$ cat config.mk
export PLATFORM = asap7
export DESIGN_NAME = alu_sequencer
export DESIGN_NICKNAME = d
export VERILOG_FILES = /design/src/rtl/alu_pkg.sv /design/src/rtl/alu_flag_gen.sv /design/src/rtl/alu_sequencer.sv
export SDC_FILE = /design/constraint.sdc
export NUM_CORES = 1
export LEC_CHECK = 0
export ABC_AREA = 1
export BUFFER_PORTS_ARGS = -buffer_cell BUFx2_ASAP7_75t_R
export CORE_MARGIN = 0.75
export CORE_UTILIZATION = 58
export CORNER = BC
export DETAILED_ROUTE_END_ITERATION = 8
export GPL_TIMING_DRIVEN = 0
export HOLD_SLACK_MARGIN = 15.0
export PLACE_DENSITY = 0.91
export SETUP_SLACK_MARGIN = 50.0
export SLEW_MARGIN = 20
export SYNTH_ARGS = -nofsm -noshare
export SYNTH_HDL_FRONTEND = slang
export SYNTH_SLANG_ARGS = --single-unit
$ cat constraint.sdc
# times in ps, capacitances in fF
create_clock -name clk -period 660 [get_ports clk]
set_clock_uncertainty 5 [all_clocks]
set_input_delay 0 -clock clk [delete_from_list [all_inputs] [get_ports clk]]
set_output_delay 0 -clock clk [all_outputs]
set_load 2 [all_outputs]
$ cat src/rtl/alu_pkg.sv
// Shared opcodes, sequencer states and status-register bit positions for the
// ALU sequencer and its flag generator.
package alu_pkg;

  localparam int W   = 16;
  localparam int OPW = 5;

  localparam logic [OPW-1:0] OP_MOV  = 5'h00;
  localparam logic [OPW-1:0] OP_ADD  = 5'h01;
  localparam logic [OPW-1:0] OP_ADDC = 5'h02;
  localparam logic [OPW-1:0] OP_SUB  = 5'h03;
  localparam logic [OPW-1:0] OP_SUBC = 5'h04;
  localparam logic [OPW-1:0] OP_CMP  = 5'h05;
  localparam logic [OPW-1:0] OP_DADD = 5'h06;
  localparam logic [OPW-1:0] OP_BIT  = 5'h07;
  localparam logic [OPW-1:0] OP_BIC  = 5'h08;
  localparam logic [OPW-1:0] OP_BIS  = 5'h09;
  localparam logic [OPW-1:0] OP_XOR  = 5'h0A;
  localparam logic [OPW-1:0] OP_AND  = 5'h0B;
  localparam logic [OPW-1:0] OP_CLR  = 5'h0C;
  localparam logic [OPW-1:0] OP_RRC  = 5'h10;

  localparam int SR_N = 3;
  localparam int SR_Z = 2;
  localparam int SR_C = 1;
  localparam int SR_V = 0;

  typedef enum logic [2:0] {ST_IDLE, ST_P1, ST_P2, ST_P3, ST_WB} state_t;

  // DADD runs as a plain binary ADD; anything unknown degrades to MOV.
  function automatic logic [OPW-1:0] norm_op(input logic [OPW-1:0] op);
    case (op)
      OP_DADD: return OP_ADD;
      OP_MOV, OP_ADD, OP_ADDC, OP_SUB, OP_SUBC, OP_CMP, OP_BIT, OP_BIC,
      OP_BIS, OP_XOR, OP_AND, OP_CLR, OP_RRC: return op;
      default: return OP_MOV;
    endcase
  endfunction

  function automatic logic [1:0] pass_count(input logic [OPW-1:0] op);
    case (op)
      OP_ADDC, OP_SUBC: return 2'd2;
      OP_BIS:           return 2'd3;
      default:          return 2'd1;
    endcase
  endfunction

  function automatic logic has_wb(input logic [OPW-1:0] op);
    return !(op == OP_CMP || op == OP_BIT);
  endfunction

endpackage

$ cat src/rtl/alu_flag_gen.sv
// Full-precision shadow of the operation on the original operands; produces
// {N,Z,C,V} and the locally computed rotate result independent of the ALU.
module alu_flag_gen
  import alu_pkg::*;
(
  input  logic [OPW-1:0] op,
  input  logic [W-1:0]   a,
  input  logic [W-1:0]   b,
  input  logic           cin,
  input  logic           byte_mode,
  output logic [W-1:0]   res,
  output logic [3:0]     flags,
  output logic           upd
);

  logic [W-1:0] mask;
  logic [W-1:0] opx;
  logic [W-1:0] opy;
  logic         c0;
  logic [W:0]   sum;
  logic         r_msb, x_msb, y_msb, a_msb, b_msb, carry, zero;

  always_comb begin
    mask  = byte_mode ? W'(8'hFF) : '1;
    opx   = a;
    opy   = b;
    c0    = 1'b0;
    flags = '0;
    upd   = 1'b0;
    // Subtracts are B + ~A + cin so carry reads as no-borrow.
    case (op)
      OP_ADDC:         c0 = cin;
      OP_SUB, OP_CMP:  begin opx = b; opy = ~a & mask; c0 = 1'b1; end
      OP_SUBC:         begin opx = b; opy = ~a & mask; c0 = cin;  end
      default: ;
    endcase
    sum = {1'b0, opx} + {1'b0, opy} + {{W{1'b0}}, c0};

    case (op)
      OP_AND, OP_BIT: res = a & b;
      OP_BIC:         res = ~a & b & mask;
      OP_XOR:         res = a ^ b;
      OP_RRC:         res = ((b & mask) >> 1) |
                            (byte_mode ? (W'(cin) << 7) : (W'(cin) << (W - 1)));
      default:        res = sum[W-1:0] & mask;
    endcase

    r_msb = byte_mode ? res[7] : res[W-1];
    x_msb = byte_mode ? opx[7] : opx[W-1];
    y_msb = byte_mode ? opy[7] : opy[W-1];
    a_msb = byte_mode ? a[7]   : a[W-1];
    b_msb = byte_mode ? b[7]   : b[W-1];
    carry = byte_mode ? sum[8] : sum[W];
    zero  = (res == '0);

    flags[SR_N] = r_msb;
    flags[SR_Z] = zero;
    case (op)
      OP_ADD, OP_ADDC, OP_SUB, OP_SUBC, OP_CMP: begin
        flags[SR_C] = carry;
        flags[SR_V] = (x_msb == y_msb) && (r_msb != x_msb);
        upd         = 1'b1;
      end
      OP_AND, OP_BIT: begin
        flags[SR_C] = ~zero;
        upd         = 1'b1;
      end
      OP_XOR: begin
        flags[SR_C] = ~zero;
        flags[SR_V] = a_msb & b_msb;
        upd         = 1'b1;
      end
      OP_RRC: begin
        flags[SR_C] = b[0];
        upd         = 1'b1;
      end
      default: ;
    endcase
  end

endmodule

$ cat src/rtl/alu_sequencer.sv
// Multi-cycle controller in front of the combinational ALU: one request at a
// time, composite ops split into ALU passes, owns the {N,Z,C,V} status register.
module alu_sequencer
  import alu_pkg::*;
(
  input  logic           clk,
  input  logic           rst,
  input  logic           req_valid,
  output logic           req_ready,
  input  logic [OPW-1:0] req_op,
  input  logic [W-1:0]   req_a,
  input  logic [W-1:0]   req_b,
  input  logic           req_byte,
  input  logic [3:0]     req_dst,
  output logic [OPW-1:0] alu_sel,
  output logic [W-1:0]   alu_a,
  output logic [W-1:0]   alu_b,
  input  logic [W-1:0]   alu_result,
  output logic           wb_valid,
  input  logic           wb_ready,
  output logic [3:0]     wb_dst,
  output logic [W-1:0]   wb_data,
  input  logic           sr_we,
  input  logic [3:0]     sr_wdata,
  output logic [3:0]     sr,
  output logic           busy
);

  state_t         state_reg, state_next;
  logic [OPW-1:0] op_reg;
  logic [W-1:0]   a_reg, b_reg, t1_reg, t2_reg, wdata_reg;
  logic           byte_reg, cin_reg;
  logic [3:0]     dst_reg, sr_reg;
  logic           last_pass, accept, fg_upd;
  logic [1:0]     passes;
  logic [W-1:0]   in_mask, res_mask, res_final, fg_res;
  logic [3:0]     fg_flags;

  assign req_ready = (state_reg == ST_IDLE);
  assign accept    = req_valid && req_ready;
  assign busy      = (state_reg != ST_IDLE);
  assign wb_valid  = (state_reg == ST_WB);
  assign wb_data   = wdata_reg;
  assign wb_dst    = dst_reg;
  assign sr        = sr_reg;
  assign passes    = pass_count(op_reg);
  assign in_mask   = req_byte ? W'(8'hFF) : '1;
  assign res_mask  = byte_reg ? W'(8'hFF) : '1;
  // The rotate never touches the ALU; its value comes from the shadow.
  assign res_final = (op_reg == OP_RRC) ? fg_res : (alu_result & res_mask);

  alu_flag_gen u_flag_gen (
    .op        (op_reg),
    .a         (a_reg),
    .b         (b_reg),
    .cin       (cin_reg),
    .byte_mode (byte_reg),
    .res       (fg_res),
    .flags     (fg_flags),
    .upd       (fg_upd)
  );

  always_comb begin
    state_next = state_reg;
    alu_sel    = '0;
    alu_a      = '0;
    alu_b      = '0;
    last_pass  = 1'b0;
    case (state_reg)
      ST_IDLE: if (req_valid) state_next = ST_P1;
      ST_P1: begin
        last_pass = (passes == 2'd1);
        alu_sel   = op_reg;
        alu_a     = a_reg;
        alu_b     = b_reg;
        case (op_reg)
          OP_ADDC:         alu_sel = OP_ADD;
          OP_SUBC, OP_CMP: alu_sel = OP_SUB;
          OP_BIS:          alu_sel = OP_XOR;
          OP_BIT:          alu_sel = OP_AND;
          OP_BIC:          begin alu_sel = OP_AND; alu_a = ~a_reg; end
          default: ;
        endcase
        if (!last_pass)          state_next = ST_P2;
        else if (has_wb(op_reg)) state_next = ST_WB;
        else                     state_next = ST_IDLE;
      end
      ST_P2: begin
        last_pass = (passes == 2'd2);
        case (op_reg)
          OP_ADDC: begin
            alu_sel = OP_ADD;
            alu_a   = t1_reg;
            alu_b   = {{(W-1){1'b0}}, cin_reg};
          end
          OP_SUBC: begin
            alu_sel = OP_SUB;
            alu_a   = {{(W-1){1'b0}}, ~cin_reg};
            alu_b   = t1_reg;
          end
          default: begin
            alu_sel = OP_AND;
            alu_a   = a_reg;
            alu_b   = b_reg;
          end
        endcase
        state_next = last_pass ? ST_WB : ST_P3;
      end
      ST_P3: begin
        last_pass  = 1'b1;
        alu_sel    = OP_ADD;
        alu_a      = t1_reg;
        alu_b      = t2_reg;
        state_next = ST_WB;
      end
      ST_WB:   if (wb_ready) state_next = ST_IDLE;
      default: state_next = ST_IDLE;
    endcase
  end

  always_ff @(posedge clk or posedge rst) begin
    if (rst) begin
      state_reg <= ST_IDLE;
      op_reg    <= '0;
      a_reg     <= '0;
      b_reg     <= '0;
      t1_reg    <= '0;
      t2_reg    <= '0;
      wdata_reg <= '0;
      byte_reg  <= 1'b0;
      cin_reg   <= 1'b0;
      dst_reg   <= '0;
      sr_reg    <= '0;
    end else begin
      state_reg <= state_next;
      if (accept) begin
        op_reg   <= norm_op(req_op);
        a_reg    <= req_a & in_mask;
        b_reg    <= req_b & in_mask;
        byte_reg <= req_byte;
        dst_reg  <= req_dst;
        cin_reg  <= sr_reg[SR_C];
      end
      if (state_reg == ST_P1) t1_reg <= alu_result;
      if (state_reg == ST_P2) t2_reg <= alu_result;
      if (last_pass) wdata_reg <= res_final;
      // An external SR load overrides a same-cycle flag update.
      if (sr_we)                    sr_reg <= sr_wdata;
      else if (last_pass && fg_upd) sr_reg <= fg_flags;
    end
  end

endmodule

Word level (Yosys, flattened, before mapping) --
Index checks and enable logic that the tools add are counted.
Cells by class: bitwise operators 15, reductions and logical operators 20, mux-type cells 36, equality and inequality tests 34, $add $sub $neg 2
Operators with widths (number):
- AND 16 bit | 9
- 2-to-1 mux 16 bit | 7
- case mux 16 bit (3 select lines) | 2
- case mux 16 bit (2 select lines) | 2
- case mux 16 bit (4 select lines) | 1
- == test 5 x 4 -> 1 bit, second input constant | 9
- == test 5 x 3 -> 1 bit, second input constant | 7
- == test 5 x 2 -> 1 bit, second input constant | 4
- case mux 5 bit (4 select lines) | 1
- adder 16 x 16 -> 17 bit | 1
- adder 17 x 1 -> 17 bit | 1
- zero test 16 bit | 1
- inverter 16 bit | 1
- OR 15 x 16 -> 16 bit | 1
- bitwise XOR 16 bit | 1
- 2-to-1 mux 3 bit | 5
- case mux 3 bit (5 select lines) | 1
- case mux 5 bit (3 select lines) | 1
- OR reduction 13 bit | 1
- == test 5 x 1 -> 1 bit, second input constant | 2
- == test 5 bit, second input constant | 2
- case mux 5 bit (2 select lines) | 1
- OR reduction 2 bit | 5
- OR reduction 9 bit | 1
- other kinds (26) | 40
Storage, ports and cells: output and inout port bits 64, input bits 67, word-level logic and storage cells 118, bits in registers 98

Logic depth before layout (Yosys ltp) --
Gate-level depths: netlist of the first run.
word-level depth 13, depth in mapped cells 25, gate-level depth less buffers 24

Hierarchy --
A second synthesis of the first run with hierarchy kept.
Unflattened totals: cells, all modules 1236, area, all modules 143.934 um^2
By module, submodules not included:
- alu_sequencer | sequential area each 37.150 um^2, times used 1, area an instance 82.844 um^2, cells each 611
- alu_flag_gen | sequential area each 0.000 um^2, times used 1, area an instance 61.090 um^2, cells each 625

Worst setup path after synthesis of the first run --
OpenSTA, ideal clock, no wires.
path kind flip-flop to flip-flop, start point register op_reg[2], end point register sr_reg[1] (netlist: sr[1]), library setup time 15.0 ps, stages on the path, launching flop included 25, data required time 640.0 ps, path slack 204.6 ps, period minus slack after synthesis 455.4 ps, arrival time 435.4 ps, buffers on the path 1, path through DFFASRHQNx1 INVx3 NAND2x2 INVx2 NAND2x2 BUFx4f NOR2x1 NOR2x1 INVx1 AO221x1 FAx1 INVx1 FAx1 INVx1 OAI21x1 OAI21x1 INVx1 NOR3x1 NOR2x1 XOR2x2 AOI21x1 NOR3x1 NAND2x1 AOI21x1 OAI21x1
On the way: word-level cells in the longest chain between the ends 12, elaborated cells on any way between the ends 38, those cells by class 2 x add/sub; 13 x eq/ne; 11 x mux; 2 x bitwise; 10 x reduce/logical
RTL lines:
- start: declaration | RTL line alu_sequencer.sv:30 | logic [OPW-1:0] op_reg;
- start signal: assignment | RTL line alu_sequencer.sv:137 | op_reg <= norm_op(req_op);
- == test 5 x 3 -> 1 bit (tied with other cells) | RTL line alu_flag_gen.sv:31, alu_flag_gen.sv:58
- OR reduction 3 bit (no line)
- 2-to-1 mux 16 bit, on equally long branches
- adder 16 x 16 -> 17 bit | RTL line alu_flag_gen.sv:37 | sum = {1'b0, opx} + {1'b0, opy} + {{W{1'b0}}, c0};
- adder 17 x 1 -> 17 bit | RTL line alu_flag_gen.sv:37
- AND 16 bit | RTL line alu_flag_gen.sv:45 | default: res = sum[W-1:0] & mask;
- case mux 16 bit (4 select lines) | RTL line alu_flag_gen.sv:39 | case (op)
- zero test 16 bit | RTL line alu_flag_gen.sv:54 | zero = (res == '0);
- inverter 1 bit | RTL line alu_flag_gen.sv:65, alu_flag_gen.sv:69
- case mux 1 bit (3 select lines) | RTL line alu_flag_gen.sv:58 | case (op)
- 2-to-1 mux 4 bit | RTL line alu_sequencer.sv:149 | else if (last_pass && fg_upd) sr_reg <= fg_flags;
- 2-to-1 mux 4 bit | RTL line alu_sequencer.sv:148 | if (sr_we) sr_reg <= sr_wdata;
- end signal: assignment | RTL line alu_sequencer.sv:148
- end signal: assignment | RTL line alu_sequencer.sv:149
- end: declaration | RTL line alu_sequencer.sv:33 | logic [3:0] dst_reg, sr_reg;
Parallel ways exist; a longest one is shown, timed or not. The select of a mux whose other input is x is not followed. A chain may end at the register's enable or synchronous reset.

Worst setup path after layout of the first run --
Ends and elaborated chain as after synthesis.

==> results of run 1 <==
-- final timing paths --
check	from	to	slack (ps)	depth (start not counted)
max	op_reg[2]	sr[1]	131	26
min	req_a[3]	a_reg[3]	14	7
max reg2reg	op_reg[2]	sr[1]	131	26
min reg2reg	wb_data[10]	wb_data[10]	35	1
max in group asynchronous	rst	a_reg[2]	539	11
min in group asynchronous	rst	wb_data[2]	20	9
-- report_power, final --
part           internal, mW  leakage [nW]  switching (mW)  total, mW
sequential            0.351          10.9          0.0959      0.447
clock                0.0516          1.43          0.0927      0.144
combinational         0.838          87.6            1.21       2.05
total                  1.24          99.9            1.40       2.64
-- area by class of cell --
type / instances / area, sq um / share of cell area, %
Buffer: 57 / 5.351 / 3.050
Clock buffer: 10 / 1.152 / 0.6566
Clock inverter: 6 / 1.225 / 0.6981
Inverter: 152 / 6.838 / 3.898
Multi-Input combinational cell: 745 / 80.66 / 45.98
Sequential cell: 98 / 37.15 / 21.18
Tap cell: 110 / 3.208 / 1.828
Tie cell: 98 / 4.287 / 2.443
Timing Repair Buffer: 481 / 35.56 / 20.27
-- Yosys cell counts, drive strengths merged (10+ instances only) --
cell,number,area [sq um]
INV,152,6.809
DFFASRHQN,98,37.15
BUF,57,5.351
OAI21,93,10.85
XNOR2,12,1.968
AND2,28,2.449
AO22,29,3.805
NAND2,102,10.15
AOI21,42,4.899
AND3,68,5.949
OA211,10,1.166
AO21,115,10.06
AO221,34,4.957
XOR2,23,3.747
NOR2,116,10.67
NAND3,27,4.330
OA21,12,1.225
-- layout by cell type, fill, tap and decap left out, types with 10 or more instances in the layout --
cell,netlist,layout
OA211x2,10,10
AO221x1,34,34
DFFASRHQNx1,98,98
OAI21x1,93,93
XOR2x2,19,19
AOI21x1,42,42
NOR2x1,107,107
OA21x2,12,12
INVx1,143,142
AO22x1,29,29
AND2x2,28,28
AND3x1,68,68
AO21x1,115,115
NAND3x1,27,27
BUFx2,41,520
TIEHIx1,1,98
NAND2x1,81,81
NAND2x2,21,21
-- logic make-up (layout without fill, tap and decap cells) --
logic type               Yosys count  in the layout
flip-flops                        98             98
AO/OA/AOI/OAI                    344            344
adder cells (fa/ha/maj)            2              2
other                              1             98
XOR/XNOR                          35             35
AND/OR/NAND/NOR                  364            364
buffers and inverters            209            706
-- per-stage QoR --
| step | worst slack, ps | power, mW | util [%] |
|---|---|---|---|
| after floorplan | 204.6 | 1.991 | - |
| after global placement | 164.3 | 2.248 | 66.12 |
| after detailed placement | 158.0 | 2.270 | 66.42 |
| after CTS | 141.6 | 2.528 | 76.81 |
| after global routing | 113.8 | 2.689 | 78.98 |
| final | 130.8 | 2.641 | 78.98 |
-- repair_timing --
action / CTS / global route
setup buffers: 0 / 0
endpoints found under the hold margin: 195 / 39
hold buffers: 284 / 66
-- worst max-delay path: stages, from the launching register on --
cell         delay (ps)
DFFASRHQNx1          61
INVx3                16
NAND2x2              15
INVx2                11
NAND2x2              20
BUFx4f               27
NOR2x1               16
NOR2x1               15
INVx1                13
AO221x1              28
FAx1                 34
INVx1                28
FAx1                 32
INVx1                24
OAI21x1              10
OAI21x1              16
XOR2x2               26
NAND2x1               9
NOR2x1               10
NAND2x1              12
AOI21x1              10
NAND2x1              12
NOR3x1               11
NAND2x1              16
AOI21x1               9
OAI21x1               9
BUFx2                13
-- layer usage --
| metal | vias up | share of wire (%) |
|---|---|---|
| M1 | 4612 | - |
| M7 | - | 0 |
| M4 | 436 | 18 |
| M3 | 1906 | 50 |
| M5 | 17 | 7.9 |
| M2 | 6905 | 23 |
| M6 | 0 | 0.32 |
==> flow_summary.json, run 1 <==
{
  "drt-total-wl_um": 4686,
  "yosys.area_share.simple_pct": 27.91,
  "ys_warn_count": 1,
  "async_reset_ff_share_pct": 100.0,
  "die_w_um": 16.47,
  "numPortBuffers": 129,
  "area_growth_pct": 34.93,
  "synth_area_sq_um": 130.0,
  "grt_usage_pct": 19.68,
  "power_density_nw_per_um2": 15050,
  "cts_max_level": 3,
  "cap_violations": 0,
  "routedWlPerCell_um": 2.667,
  "synth_comb_area_leader": "compound AO/OA/AOI/OAI gates",
  "dp_hpwl_um": 2809,
  "top_level_ports": 131,
  "fin_tns_setup_ps": 0,
  "clk_pin_slew_worst_paths_ps": 25,
  "grt_pass1_vias": 12371,
  "die_h_um": 16.47,
  "fillers": 781,
  "grt-ovfl-total": 0,
  "path_max_fanout": 10,
  "cts_tree": "built",
  "cts_resized": 0,
  "wl_m3_um": 2361,
  "dieArea_sq_um": 271.3,
  "period_needed_ps": 529.2,
  "wl_m2_um": 1083,
  "root_buffer": "BUFx4",
  "ant_nets": 0,
  "drive_gt1_share_pct": 41.04,
  "initialDrtViolationCount": 375,
  "clk_latency_ps": 53,
  "drv_slew": 0,
  "grt_use_m2_pct": 39.14,
  "cp.arrival_ps": 564,
  "startpoint_type": "flip-flop",
  "crit_type": "flip-flop to flip-flop",
  "cp.required_ps": 695,
  "vias_per_cell": 7.898,
  "whs_ps": 13.61,
  "avgSynthCellArea_sq_um": 0.1235,
  "cts_sinks": 98,
  "grt_busiest_layer": "M3",
  "ys_types": 40,
  "cp-end-kind": "flip-flop",
  "status": "complete, no violations",
  "final_hold_viol_count": 0,
  "setup_viol": 0,
  "grtUsagem4_pct": 6.172,
  "yosys_register_bits": 98,
  "synth_compound_area_share_pct": 29.42,
  "grt_max_degree": 50,
  "synth_fa_ha_area_share_pct": 0.3140,
  "tightest_slew_ps": 84.25,
  "synth_top_flop_cell": "DFFASRHQNx1",
  "fin_cells": 1757,
  "period_share_pct": 80.18,
  "fin_nets": 1711,
  "start_util_pct": 58.53,
  "via_count": 13876,
  "slew_headroom_pct": 73.67,
  "synthCells": 1053,
  "hold_path_class": "primary input to flip-flop",
  "ir_worst_vdd_mv": 4.584,
  "fin_area_sq_um": 175.4,
  "num_antenna_cells": 0,
  "dp_cells": 1391,
  "drc": 0,
  "cts_buffers": 9,
  "synth_xor_area_share_pct": 4.396,
  "dr_wl_m4_um": 852,
  "core_area_sq_um": 222.1,
  "dr.pass1.iters": 4,
  "place_congestion": 0.6347,
  "grt_pass1_wl_um": 6571,
  "std_cell_rows": 55,
  "grtUsagem3_pct": 43.08,
  "clockBufferDepth": 2,
  "fmax_ghz": 1.890,
  "synth-seq-area-share_pct": 28.57,
  "place_area_sq_um": 147.5,
  "rsz0062_at_grt": "false",
  "static-leakage-power_nw": 99.91
}
(Power assumes the default switching activity.)
==> run 2, diff against run 1 <==
--- a/config.mk
+++ b/config.mk
@@ -8,12 +8,12 @@
 export ABC_AREA = 1
 export BUFFER_PORTS_ARGS = -buffer_cell BUFx2_ASAP7_75t_R
 export CORE_MARGIN = 0.75
-export CORE_UTILIZATION = 58
+export CORE_UTILIZATION = 54
 export CORNER = BC
 export DETAILED_ROUTE_END_ITERATION = 8
 export GPL_TIMING_DRIVEN = 0
 export HOLD_SLACK_MARGIN = 15.0
-export PLACE_DENSITY = 0.91
+export PLACE_DENSITY = 0.9
 export SETUP_SLACK_MARGIN = 50.0
 export SLEW_MARGIN = 20
 export SYNTH_ARGS = -nofsm -noshare
==> constraint.sdc (replaced) <==
# times in ps, capacitances in fF
create_clock -name clk -period 446 [get_ports clk]
set_clock_uncertainty 5 [all_clocks]
set_input_delay 0 -clock clk [delete_from_list [all_inputs] [get_ports clk]]
set_output_delay 0 -clock clk [all_outputs]
set_load 2 [all_outputs]
==> run 2 against run 1 <==
Setup slack worse by 120 ps. Non-clock buffer count increased by 36. Combinational power up 53%. Die area up 6.7%. Largest cell class unchanged. Largest power group unchanged. Sequential share of layout area down 0.44 points. Via count increased by 0.13%. Core utilization shrank 3.9 points. Critical endpoint unchanged. Register-to-register slack lost 120 ps. First-iteration DRC count rose by 15%. Sequential power increased by 48%.
==> flow_summary.json, run 2 (synthesized netlist as in run 1, its figures left out) <==
{
  "status": "complete, no violations",
  "grt_busiest_layer": "M3",
  "place_ws_ps": -52.60,
  "slowest_delay_ps": 49,
  "die_w_um": 17.02,
  "root_buffer": "BUFx4",
  "slew_headroom_pct": 64.68,
  "routedWlPerCell_um": 2.614,
  "intPower_mw": 1.893,
  "seqPwrFrac_pct": 16.6,
  "drive_gt1_share_pct": 42.66,
  "fin_area_sq_um": 179.1,
  "clockPowerShare_pct": 5.0,
  "setup_ws_ps": 12.24,
  "grt_use_m2_pct": 35.65,
  "ir_worst_vdd_mv": 7.530,
  "place_congestion": 0.6312,
  "swShare_pct": 52.53,
  "wl_m2_um": 1135,
  "cp.required_ps": 478,
  "core_area_sq_um": 238.5,
  "clk_pin_slew_worst_paths_ps": 27,
  "num_antenna_cells": 0,
  "tightest_slew_ps": 113.0,
  "cts_max_level": 3,
  "cap_violations": 0,
  "drt-total-wl_um": 4697,
  "final_hold_viol_count": 0,
  "cp.arrival_ps": 466,
  "via_count": 13894,
  "power.switching_mw": 2.095,
  "ant_nets": 0,
  "area_growth_pct": 37.79,
  "cts_buffers": 9,
  "period_share_pct": 97.26,
  "die_h_um": 17.02,
  "top_level_ports": 131,
  "final_util_pct": 75.11,
  "grt_pass1_wl_um": 6462,
  "fmax_ghz": 2.305,
  "dieArea_sq_um": 289.5,
  "drc": 0,
  "grtUsagem4_pct": 6.611,
  "mostFrequentLayoutCell": "BUFx2",
  "grt_usage_pct": 17.96,
  "grt_pass1_vias": 12395,
  "initialDrtViolationCount": 432,
  "mostFrequentLayoutCells": "BUFx2, INVx1, AO21x1",
  "cp_cell_sequence": "BUFx6f, BUFx6f, NOR2x2, INVx3, NOR2x2, BUFx3, BUFx12f, NOR3x1, NOR2x1, FAx1, INVx1, OAI21x1, OAI21x1, XOR2x2, NAND2x1, NOR2x1, NAND2x1, AOI21x1, NAND2x1, NOR3x1, NAND2x1, AOI21x1, OAI21x1",
  "drv_slew": 0,
  "total_power_mw": 3.989,
  "static-leakage-power_nw": 104.2,
  "wl_m3_um": 2468,
  "vias_per_cell": 7.732,
  "dp_hpwl_um": 2835,
  "setup_viol": 0,
  "path_max_fanout": 10,
  "fillers": 854,
  "start_util_pct": 54.51,
  "grtUsagem3_pct": 40.34,
  "rsz0062_at_grt": "true",
  "crit_type": "flip-flop to flip-flop",
  "fin_tns_setup_ps": 0,
  "hold_path_class": "primary input to flip-flop",
  "power_frac_comb_pct": 78.4,
  "dr_wl_m4_um": 821,
  "critical_path.slowest_cell": "DFFASRHQNx1",
  "cp-end-kind": "flip-flop",
  "std_cell_rows": 57,
  "dr.pass1.iters": 4,
  "cts_sinks": 98,
  "numPortBuffers": 129,
  "clk_latency_ps": 54,
  "crit_top_cell": "NAND2x1",
  "fin_nets": 1747,
  "place_area_sq_um": 147.8,
  "period_needed_ps": 433.8,
  "clockBufferDepth": 2,
  "grt_max_degree": 51,
  "cts_tree": "built",
  "startpoint_type": "flip-flop",
  "grt-ovfl-total": 0,
  "power_density_nw_per_um2": 22270
}
-- run 2: changes by cell type in the layout (fill, tap and decap cells not counted), moves of 2 or more --
cell,before,now
BUFx3,2,35
BUFx6f,9,12
BUFx2,520,522
NOR2x1,107,105
NOR2x2,9,11
-- run 2: per-stage QoR --
step,hold slack (ps),instances
3_5_place_dp,6.095,1395
4_1_cts,-10.80,1729
3_3_place_gp,9.338,1393
5_1_grt,15.01,1797
6_report,14.76,1797
2_1_floorplan,-3.564,1150
-- run 2: cell type report --
| cell class | count | area, sq um | area share [%] |
|---|---|---|---|
| buffer | 57 | 5.380 | 3.003 |
| tap | 114 | 3.324 | 1.856 |
| sequential | 98 | 37.15 | 20.74 |
| timing repair buffer | 517 | 38.81 | 21.67 |
| inverter | 152 | 6.867 | 3.833 |
| clock buffer | 10 | 0.9914 | 0.5534 |
| multi-input combinational | 745 | 81.08 | 45.26 |
| clock inverter | 6 | 1.254 | 0.6999 |
| tie | 98 | 4.287 | 2.393 |
-- run 2: repair_timing --
item                                    4_1_cts  5_1_grt
pin swaps                                    12       13
endpoints found under the hold margin       195       39
hold buffers                                289       62
endpoints found under the setup margin        4        3
gates resized for setup                       4        4
setup buffers                                29        6
-- run 2: power groups by stage --
stage          sequential [mW]  combinational (mW)  clock (mW)
3_5_place_dp             0.657                2.71           0
2_1_floorplan            0.636                2.31           0
5_1_grt                  0.664                3.19       0.204
3_3_place_gp             0.656                2.68           0
6_report                 0.662                3.13       0.200
4_1_cts                  0.646                2.96       0.193
-- run 2: metal layers --
layer | vias to the layer above | part of all wire, %
M2 | 7041 | 24
M1 | 4685 | -
M6 | 2 | 0.34
M5 | 22 | 5.3
M4 | 321 | 17
M3 | 1823 | 53
M7 | - | 0.064
-- run 2: worst max-delay path, delay by kind of cell (launching register included) --
family                   cells  cell delay, ps
AO/OA/AOI/OAI                5              62
XOR/XNOR                     1              25
adder cells (fa/ha/maj)      1              27
buffers and inverters        6             100
flip-flops                   1              49
AND/OR/NAND/NOR             10             139
-- run 2: final timing paths --
check | from | to | slack, ps | cells after the start
max reg2reg | op_reg[1] | sr[1] | 12 | 23
min in group asynchronous | rst | t2_reg[4] | 16 | 8
max | op_reg[1] | sr[1] | 12 | 23
max in group asynchronous | rst | sr[1] | 345 | 9
min | req_a[5] | a_reg[5] | 15 | 7
min reg2reg | wb_data[9] | wb_data[9] | 35 | 1
==> run 3, diff against run 2 <==
==> constraint.sdc (replaced) <==
# times in ps, capacitances in fF
create_clock -name clk -period 446 [get_ports clk]
set_clock_uncertainty 5 [all_clocks]
set_input_delay 89.2 -clock clk [delete_from_list [all_inputs] [get_ports clk]]
set_output_delay 89.2 -clock clk [all_outputs]
set_load 2 [all_outputs]
==> run 3 against run 2 <==
Core utilization fell by 10 points. Hold slack gained 16 ps. Register-to-register slack gained 12 ps. Die area unchanged. Critical endpoint unchanged. Largest power group unchanged.
==> flow_summary.json, run 3 (synthesized netlist as in run 1, its figures left out) <==
{
  "path_max_fanout": 10,
  "routedWlPerCell_um": 2.498,
  "grt-ovfl-total": 0,
  "r2r-start": "op_reg[4]",
  "top_level_ports": 131,
  "ant_nets": 0,
  "dr_wl_m4_um": 659,
  "period_share_pct": 94.60,
  "rsz0062_at_grt": "true",
  "cp.arrival_ps": 454,
  "final_hold_viol_count": 0,
  "rrSetupSlack_ps": 24,
  "start_util_pct": 54.51,
  "num_antenna_cells": 0,
  "slowest_delay_ps": 48,
  "cts_hold_repair.buffers": 0,
  "tightest_slew_ps": 105.1,
  "fin_nets": 1401,
  "total_power_mw": 3.725,
  "mostFrequentLayoutCells": "BUFx2, INVx1, AO21x1",
  "drv_slew": 0,
  "whs_ps": 31.07,
  "clk_latency_ps": 54,
  "drc": 0,
  "cap_violations": 0,
  "clk_pin_slew_worst_paths_ps": 26,
  "core_area_sq_um": 238.5,
  "cp_cell_sequence": "BUFx6f, BUFx3, NAND3x1, NOR2x2, BUFx6f, AO221x1, FAx1, INVx1, FAx1, INVx1, BUFx3, XOR2x2, AOI21x1, NAND2x1, NOR2x1, NAND2x1, AOI21x1, NAND2x1, NOR3x1, NAND2x1, AOI21x1, OAI21x1",
  "mostFrequentLayoutCell": "BUFx2",
  "crit_type": "flip-flop to flip-flop",
  "ir_worst_vdd_mv": 7.021,
  "power_density_nw_per_um2": 24130,
  "grt_max_degree": 51,
  "dr.pass1.iters": 4,
  "die_h_um": 17.02,
  "status": "complete, no violations",
  "critical_path.slowest_cell": "DFFASRHQNx1",
  "std_cell_rows": 57,
  "wl_m3_um": 1818,
  "fmax_ghz": 2.370,
  "dieArea_sq_um": 289.5,
  "cts_tree": "built",
  "setup_viol": 0,
  "r2r_cells": 22,
  "hold_path_class": "primary input to asynchronous set/reset pin",
  "die_w_um": 17.02,
  "via_count": 11367,
  "r2r-end": "sr[1]",
  "static-leakage-power_nw": 89.42,
  "period_needed_ps": 421.9,
  "cts_sinks": 98,
  "drt-total-wl_um": 3624,
  "startpoint_type": "flip-flop",
  "root_buffer": "BUFx4",
  "area_growth_pct": 18.73,
  "grt_usage_pct": 15.03,
  "dp_hpwl_um": 2835,
  "drive_gt1_share_pct": 28.12,
  "critPathBufInv": 6,
  "grt_pass1_vias": 10230,
  "cts_max_level": 3,
  "grt_pass1_wl_um": 5400,
  "clockBufferDepth": 2,
  "wl_m2_um": 1024,
  "numPortBuffers": 129,
  "place_congestion": 0.6312,
  "vias_per_cell": 7.834,
  "crit_top_cell": "NAND2x1",
  "cts_buffers": 9,
  "critPathTopFamily": "buffers and inverters",
  "slew_headroom_pct": 67.14,
  "cp-end-kind": "flip-flop",
  "initialDrtViolationCount": 299,
  "cp.required_ps": 479
}
run 3: cell types whose count changed in the layout (fill, tap and decap cells not counted), moves of 2 or more:
cell    previous run  this run
BUFx2            522       164
BUFx3             35        43
BUFx6f            12        16
INVx1            141       138
INVx3              4         6
run 3: how the worst max path moves through the flow:
stage                    from     to  slack (ps)  cells after the start
finish              op_reg[4]  sr[1]          24                     22
global route        op_reg[3]  sr[1]          14                     25
CTS                 op_reg[3]  sr[1]          32                     25
detailed placement  op_reg[2]  sr[1]         -53                     24
global placement    op_reg[2]  sr[1]         -47                     24
floorplan           op_reg[2]  sr[1]          -2                     25
run 3: metal layers:
metal	vias to the layer above	global-route usage [%]	share of wire (%)
M1	3993	-	-
M4	153	5.800	18
M5	10	2.965	3.2
M6	0	0	0.17
M3	1272	31.70	50
M2	5939	32.86	28
M7	-	0	0
run 3: area by class of cell:
type,instances,area [sq um]
Timing Repair Buffer,171,13.81
Inverter,152,6.940
Tap cell,114,3.324
Fill cell,1130,84.16
Sequential cell,98,37.15
Clock inverter,6,1.254
Buffer,57,5.570
Clock buffer,10,0.9914
Multi-Input combinational cell,745,81.04
Tie cell,98,4.287
run 3: where the power goes:
| part | switching (mW) | internal, mW |
|---|---|---|
| combinational | 1.69 | 1.19 |
| clock | 0.132 | 0.0643 |
| sequential | 0.131 | 0.519 |
| total | 1.95 | 1.77 |
run 3: per-stage QoR:
stage	utilization [%]	TNS, ps	setup slack (ps)	instances	cell area, sq um
3_5_place_dp	61.95	-92.09	-52.60	1395	147.8
4_1_cts	64.11	0	32.07	1440	152.9
5_1_grt	64.72	0	13.62	1451	154.4
6_report	64.72	0	24.09	1451	154.4
2_1_floorplan	-	-2.045	-2.045	1150	134.4
3_3_place_gp	61.67	-77.78	-47.20	1393	147.1
run 3: timing repair:
action,CTS,global route
setup buffers,29,10
gates cloned,0,1
resized for setup,13,15
setup endpoints to repair,36,24
pin swaps,12,5
hold endpoints to repair,0,0
